<file path="src/rtl/rf_pkg.sv">
// rf_pkg: shared address-width helper and default-config per-port typedefs for the register file.
package rf_pkg;
  localparam int XLEN_DEF = 32;
  localparam int NREGS_DEF = 32;
  localparam int NRD_DEF = 2;
  localparam int NWR_DEF = 2;
  function automatic int addr_w(input int n);
    return (n > 2) ? $clog2(n) : 1;
  endfunction
  localparam int AW_DEF = addr_w(NREGS_DEF);
  typedef logic [AW_DEF-1:0] addr_t;
  typedef logic [XLEN_DEF-1:0] data_t;
  typedef addr_t [NRD_DEF-1:0] rd_addr_vec_t;
  typedef data_t [NRD_DEF-1:0] rd_data_vec_t;
  typedef addr_t [NWR_DEF-1:0] wr_addr_vec_t;
  typedef data_t [NWR_DEF-1:0] wr_data_vec_t;
endpackage

</file>
<file path="src/rtl/rf_scoreboard.sv">
// rf_scoreboard: per-register busy bits with issue-set / write-clear resolution and a registered population count.
module rf_scoreboard
  import rf_pkg::*;
#(
  parameter int NREGS = 32,
  parameter int NRD = 2,
  parameter int NWR = 2,
  parameter int BYPASS = 1,
  localparam int AW = addr_w(NREGS)
) (
  input  logic                    clk,
  input  logic                    rst,
  input  logic                    iss_en,
  input  logic [AW-1:0]           iss_addr,
  input  logic [NWR-1:0]          wr_en,
  input  logic [NWR-1:0][AW-1:0]  wr_addr,
  input  logic [NRD-1:0][AW-1:0]  rd_addr,
  output logic [NRD-1:0]          rd_busy,
  output logic [AW:0]             busy_cnt
);
  logic [NREGS-1:0] busy, set, clr, busy_next, busy_view;
  logic [AW:0] pop;
  always_comb begin
    set = '0;
    clr = '0;
    set[iss_addr] = iss_en && (iss_addr != '0);
    for (int i = 0; i < NWR; i++)
      if (wr_en[i]) clr[wr_addr[i]] = 1'b1;
    busy_next = (busy & ~clr) | set;
    busy_next[0] = 1'b0;
    pop = '0;
    for (int j = 0; j < NREGS; j++)
      pop = pop + (AW+1)'(busy_next[j]);
  end
  // Forwarding only hides a clear in flight; a fresh issue shows up after the edge.
  assign busy_view = (BYPASS != 0) ? (busy & ~(clr & ~set)) : busy;
  always_comb begin
    rd_busy = '0;
    for (int k = 0; k < NRD; k++)
      rd_busy[k] = busy_view[rd_addr[k]];
  end
  always_ff @(posedge clk) begin
    if (rst) begin
      busy <= '0;
      busy_cnt <= '0;
    end else begin
      busy <= busy_next;
      busy_cnt <= pop;
    end
  end
endmodule

</file>
<file path="src/rtl/register_file_sb.sv">
// register_file_sb: multi-port register file with x0 hardwired to zero, optional write bypass and a busy scoreboard.
module register_file_sb
  import rf_pkg::*;
#(
  parameter int XLEN = 32,
  parameter int NREGS = 32,
  parameter int NRD = 2,
  parameter int NWR = 2,
  parameter int BYPASS = 1,
  localparam int AW = addr_w(NREGS)
) (
  input  logic                     clk,
  input  logic                     rst,
  input  logic [NRD-1:0][AW-1:0]   rd_addr,
  output logic [NRD-1:0][XLEN-1:0] rd_data,
  output logic [NRD-1:0]           rd_busy,
  input  logic [NWR-1:0]           wr_en,
  input  logic [NWR-1:0][AW-1:0]   wr_addr,
  input  logic [NWR-1:0][XLEN-1:0] wr_data,
  input  logic                     iss_en,
  input  logic [AW-1:0]            iss_addr,
  output logic [AW:0]              busy_cnt
);
  logic [XLEN-1:0] regs [NREGS];
  // Later ports are visited last, so the highest-index writer wins on a conflict.
  always_ff @(posedge clk) begin
    if (rst) begin
      for (int r = 0; r < NREGS; r++) regs[r] <= '0;
    end else begin
      for (int i = 0; i < NWR; i++)
        if (wr_en[i] && wr_addr[i] != '0) regs[wr_addr[i]] <= wr_data[i];
    end
  end
  always_comb begin
    rd_data = '0;
    for (int k = 0; k < NRD; k++) begin
      rd_data[k] = (rd_addr[k] == '0) ? '0 : regs[rd_addr[k]];
      for (int i = 0; i < NWR; i++)
        if (BYPASS != 0 && wr_en[i] && wr_addr[i] != '0 && wr_addr[i] == rd_addr[k])
          rd_data[k] = wr_data[i];
    end
  end
  rf_scoreboard #(
    .NREGS(NREGS),
    .NRD(NRD),
    .NWR(NWR),
    .BYPASS(BYPASS)
  ) u_sb (
    .clk(clk),
    .rst(rst),
    .iss_en(iss_en),
    .iss_addr(iss_addr),
    .wr_en(wr_en),
    .wr_addr(wr_addr),
    .rd_addr(rd_addr),
    .rd_busy(rd_busy),
    .busy_cnt(busy_cnt)
  );
endmodule
</file>
<file path="config.mk">
export PLATFORM = ihp-sg13g2
export DESIGN_NAME = register_file_sb
export DESIGN_NICKNAME = d
export VERILOG_FILES = /design/src/rtl/rf_pkg.sv /design/src/rtl/rf_scoreboard.sv /design/src/rtl/register_file_sb.sv
export SDC_FILE = /design/constraint.sdc
export NUM_CORES = 2
export LEC_CHECK = 0
export BUFFER_PORTS_ARGS = -buffer_cell sg13g2_buf_4
export CELL_PAD_IN_SITES_DETAIL_PLACEMENT = 1
export CELL_PAD_IN_SITES_GLOBAL_PLACEMENT = 2
export CORE_MARGIN = 24
export CORE_UTILIZATION = 43
export CTS_BUF_LIST = sg13g2_buf_2 sg13g2_buf_4 sg13g2_buf_8
export CTS_CLUSTER_SIZE = 5
export DETAILED_ROUTE_END_ITERATION = 10
export PLACE_DENSITY = 0.87
export SLEW_MARGIN = 20
export SYNTH_ARGS = -nofsm -noshare
export SYNTH_HDL_FRONTEND = slang
export SYNTH_SLANG_ARGS = --single-unit
export TNS_END_PERCENT = 100
</file>
<file path="constraint.sdc">
create_clock -name clk -period 4.61 [get_ports clk]
set_input_delay 0.922 -clock clk [delete_from_list [all_inputs] [get_ports clk]]
set_output_delay 0.922 -clock clk [all_outputs]
set_load 0.02 [all_outputs]
</file>
# == Word level (Yosys, flattened, before mapping) ==
# Memory sizes are Yosys's and may differ from the RTL's.
# Index checks and enable logic that the tools add are counted.
# op_classes
n_reduce_logical,17
n_addsub,30
n_mux,32
order_cmp,8
bitwise,9
eq_ne,4
# op_table
cell,count
32-bit two-way mux,10
6-bit by 1-bit adder with 6-bit output,29
32-bit bitwise AND,4
32-bit inverter,3
32-bit bitwise OR,2
32-bit OR reduction,2
"5-bit by 6-bit < comparator with 1-bit output, second input constant",5
5-bit == test,4
1-bit demux with 5-bit select,3
"5-bit by 1-bit greater-or-equal comparator with 1-bit output, second input constant",3
1-bit two-way mux,15
5-bit nonzero test,3
1-bit binary-select mux with 5-bit select,2
1-bit logical AND,10
5-bit logical NOT,2
5-bit two-way mux,2
1-bit by 1-bit adder with 2-bit output,1
# totals
n_memories,1
reg_bits,38
out_inout_bits,72
elab_cells,104
inputBits,94
ram_bits,1024
# memory_table
memory,depth,word_bits,rd,rd_ports_with_merged_regs,wr,line_no,text
regs,32,32,2,0,32,register_file_sb.sv:24,logic [XLEN-1:0] regs [NREGS];

# == Logic depth before layout (Yosys ltp) ==
# logic_depth
word_depth,40
ltp_mapped,25
mapped_depth_nobuf,16

# == By module ==
# From an unflattened synthesis, not the netlist that was laid out.
# hier_totals
cells_unflattened,9366
area_unflattened_um2,141285.4
# by_module_without_submodules
module,n_inst,area_each_um2,seq_area_each_um2,cells_each
register_file_sb,1,132365.3,48596.9,8672
rf_scoreboard,1,8920.0,1763.6,694

# == Worst setup path before layout ==
# OpenSTA, ideal clock, no wires.
# synth_path
path_kind,input -> register
start,input port wr_addr[6] (netlist name)
end,register u_sb.busy_cnt[3]
setup_slack_ps,1011
cell_stages,24
t_arrival_ps,3481
path_buffers,8
cell_sequence,buf_16 > nand3b_1 > buf_8 > or4_1 > nand3_1 > buf_2 > a21oi_1 > or3_1 > buf_2 > and2_1 > buf_2 > xnor2_1 > xnor2_1 > buf_8 > xnor2_1 > buf_8 > mux2_2 > and4_1 > buf_8 > nor4_2 > or4_1 > nor4_2 > a21oi_2 > mux2_1
# synth_between
elab_chain_cells,39
# synth_lines
item,line_no,text
"start, declared",register_file_sb.sv:18,"input logic [NWR-1:0][AW-1:0] wr_addr,"
5-bit by 6-bit < comparator with 1-bit output (not written as such) or 5-bit by 1-bit greater-or-equal comparator with 1-bit output (tied branches),rf_scoreboard.sv:28,if (wr_en[i]) clr[wr_addr[i]] = 1'b1;
1-bit logical AND (not written as such),rf_scoreboard.sv:28,
1-bit two-way mux (not written as such),rf_scoreboard.sv:28,
1-bit demux with 5-bit select *,rf_scoreboard.sv:28,
32-bit bitwise OR (no line) *,-,
32-bit two-way mux *,rf_scoreboard.sv:28,
32-bit inverter *,rf_scoreboard.sv:29,busy_next = (busy & ~clr) | set;
32-bit bitwise AND *,rf_scoreboard.sv:29,
32-bit bitwise OR *,rf_scoreboard.sv:29,
1-bit by 1-bit adder with 2-bit output,rf_scoreboard.sv:33,pop = pop + (AW+1)'(busy_next[j]);
6-bit by 1-bit adder with 6-bit output (28 in a row),rf_scoreboard.sv:33,
6-bit by 1-bit adder with 6-bit output *,rf_scoreboard.sv:33,
"end signal, assigned",rf_scoreboard.sv:48,busy_cnt <= pop;
"end, declared",rf_scoreboard.sv:19,output logic [AW:0] busy_cnt
# Every way passes the cells marked *; elsewhere a longest branch is shown, timed or not.
# A chain may end at the register's enable or synchronous reset.

==> results.yml <==
status:
  status: "complete, but fails checks"
  violations: "max-fanout violations"
global_route:
  grt_pass1_wl_um: 647000
  antenna_found_initial: 6
  grt_max_degree: 17
  overflow: 0
  grt_pass1_vias: 70100
  gr-usage-all-layers_pct: 16.4
synthesis:
  syn_area_um2: 130000
  yosysTopAreaCell: "dfrbpq_1"
  netlist_instances: 8555
  yosysTopAreaCellShare_pct: 38.8
  yosysSeqAreaShare_pct: 38.8
  synth.distinct_cells: 41
  synth_area_per_cell_um2: 15.2
  synth_warnings: 1
  synth_area_leaders: "dfrbpq_1, mux4_1, nand2_1"
  ys_ff_latch: 1028
cts:
  cts_hold_buf: 0
  cts_resized: 0
  cts_tree: "done"
  numCtsBuffers: 255
  cts_setup_buffers: 0
  clk_pin_slew_ps: 30
  cts.htree.levels: 5
  clockBufferDepth: 4
  clock_sinks: 1028
  cts.root.buffer_cell: "buf_8"
  clk-insertion-delay-late_ps: 520
timing:
  tightest_slew_ps: 1710
  whs_ps: 293
  post-route-period-util_pct: 91.5
  fmax_ghz: 0.237
  fin_skew_ps: 8.66
  max_slew_margin_pct: 31.8
  layout_min_cycle_time_ps: 4220
  hold_viol_final: 0
  drv_fanout: 2
  rsz0062_at_grt: "no"
  setup_viol: 0
  tns_ps: 0
  drv_slew: 0
layout:
  fillers: 20700
  layout-drive-gt1-share_pct: 6.84
  fin_nets: 10400
  layout.cells.non_filler: 10300
  area.growth.synth_to_final_pct: 14.3
  final_area_um2: 148000
placement:
  hpwl_um: 369000
  gp_congestion: 0.534
  dpl.cell_count: 10100
  placed_area_um2: 142000
  io_buffers: 164
power_and_ir_drop:
  irDropWorstVdd_uv: 5430
  leakagePower_nw: 9060
  powerDensity_nw_per_um2: 146
routing:
  drt_iter0_markers: 6755
  avgViaCountPerCell: 7.06
  ant_nets: 0
  routed_wl_um: 469000
  wl_per_cell_um: 45.4
  drc_errors: 0
  metal2Wirelength_um: 219000
  drt-pass1-iter-count: 6
  via_count: 72900
  routed-wl-metal3_um: 207000
  wl_metal4_um: 40700
worst_hold_path:
  hold_end: "regs[24][2]$_DFFE_PP_"
  whs_path_depth: 2
  hold_class: "reg2reg"
  hp-start: "regs[24][2]$_DFFE_PP_"
worst_setup_path:
  reg2reg_slack_ps: 1450
  r2r_start: "u_sb.busy[2]$_SDFF_PP0_"
  cp-start-kind: "input port"
  reg2reg_depth: 15
  crit_type: "in2out"
  critPathArrivalTime_ps: 3300
  critical_path_peak_fanout: 8
  critical_path.endpoint_type: "output port"
  worst_r2r_endpoint: "u_sb.busy_cnt[4]$_SDFF_PP0_"
  crit_required_ps: 3690
floorplanning:
  fp.dieH_um: 597
  initial_utilization_pct: 43.4
  taps: 0
  die_width_um: 597
  rows: 144
  dieArea_um2: 357000
  fp.coreArea_um2: 299000
  boundaryPins: 166
job:
  drv_cap: 0
-- final cells by class --
type	instances	area (um2)	share of cell area, %
antenna	3	16.3	0.0110
clock buffer	269	6340	4.28
clock inverter	1	7.26	0.00489
inverter	849	4630	3.12
multi-input combinational	5537	65600	44.2
sequential	1028	50400	33.9
tie	1029	7470	5.03
timing repair buffer	1616	14000	9.41
-- kinds of logic after synthesis --
kind of cell	Yosys count	synth area share, %
simple gates	2592	16.2
mux	609	16.9
compound gates	2271	16.7
other cells	2	0.0112
buf+inv	1988	10.7
xor+xnor	65	0.727
flops	1028	38.8
-- cells in the mapped netlist --
cell      number
buf_1       1045
buf_4         22
mux2_2         1
mux2_1        65
and4_1         4
a21o_1         9
nand4_1        6
o21ai_1      980
nor2b_2        6
xnor2_1       44
inv_1        846
nand2b_1      50
tiehi          1
and2_1        45
or2_1         11
nor2_2         8
mux4_1       543
nor3_1       799
buf_2         33
buf_16         6
inv_2          3
nand3b_1      11
a221oi_1      87
nor2_1       147
or3_1         10
nor2b_1       48
buf_8         33
tielo          1
and3_1        10
nand3_1       37
nor4_2         3
nor4_1         5
dfrbpq_1    1028
a21oi_1      865
xor2_1        21
a22oi_1      324
nand2_1     1381
nand2_2        5
or4_1          4
nor3_2         2
a21oi_2        6
-- cells in the final DEF (no fill, tap or decap), drive strengths merged --
| cell type | synthesis | layout |
|---|---|---|
| buf | 1139 | 1885 |
| nand2 | 1386 | 1386 |
| dfrbpq | 1028 | 1028 |
| tiehi | 1 | 1028 |
| o21ai | 980 | 980 |
| a21oi | 871 | 871 |
| inv | 849 | 850 |
| nor3 | 801 | 801 |
| mux4 | 543 | 543 |
| a22oi | 324 | 324 |
| nor2 | 155 | 155 |
| a221oi | 87 | 87 |
| mux2 | 66 | 66 |
| nor2b | 54 | 54 |
| nand2b | 50 | 50 |
| and2 | 45 | 45 |
| xnor2 | 44 | 44 |
| nand3 | 37 | 37 |
| xor2 | 21 | 21 |
| or2 | 11 | 11 |
| nand3b | 11 | 11 |
| or3 | 10 | 10 |
| and3 | 10 | 10 |
| a21o | 9 | 9 |
| nor4 | 8 | 8 |
| nand4 | 6 | 6 |
| and4 | 4 | 4 |
| or4 | 4 | 4 |
| antennanp | 0 | 3 |
| tielo | 1 | 1 |
-- flip-flops by register name (all words and copies together), names as in the netlist --
| signal | cells |
|---|---|
| u_sb.busy_cnt | 5 |
| regs | 992 |
| u_sb.busy | 31 |
-- routing by layer --
layer,vias up,track usage [%],part of all wire [%]
Metal5,-,0.112,0.45
Metal3,3876,26.3,44
Metal1,33500,-,-
Metal2,35400,38.3,47
Metal4,163,2.16,8.7
-- metrics by stage --
| step | util [%] | total power [W] | worst slack (ps) |
|---|---|---|---|
| after floorplan | - | 0.0138 | 1010 |
| after global placement | 47.5 | 0.0145 | 375 |
| after detailed placement | 47.5 | 0.0145 | 296 |
| after CTS | 49.6 | 0.0215 | 460 |
| after global routing | 49.6 | 0.0221 | 316 |
| final | 49.6 | 0.0217 | 392 |
-- how the worst max path moves through the flow --
stage	startpoint	depth (start not counted)	end	slack (ps)
2_1_floorplan	wr_addr[6]	24	u_sb.busy_cnt[3]$_SDFF_PP0_	1010
3_3_place_gp	wr_addr[2]	18	u_sb.busy_cnt[4]$_SDFF_PP0_	380
3_5_place_dp	wr_addr[3]	19	u_sb.busy_cnt[4]$_SDFF_PP0_	300
4_1_cts	wr_addr[4]	12	rd_data[6]	460
5_1_grt	wr_addr[4]	12	rd_data[6]	320
6_report	wr_addr[4]	12	rd_data[6]	390
-- power breakdown --
group | switching, W | total [W] | internal, W
clock | 0.00298 | 0.00727 | 0.00428
sequential | 0.0000721 | 0.0123 | 0.0122
combinational | 0.00124 | 0.00213 | 0.000889
-- worst max-delay path, cell delays in order --
cell	delay (ps)
buf_4	80
buf_1	160
buf_1	170
xnor2_1	120
nand3_1	90
nor4_1	260
buf_2	230
buf_2	240
buf_1	290
a22oi_1	140
o21ai_1	360
buf_4	230
Note: power is estimated with default switching activity, not from simulation.
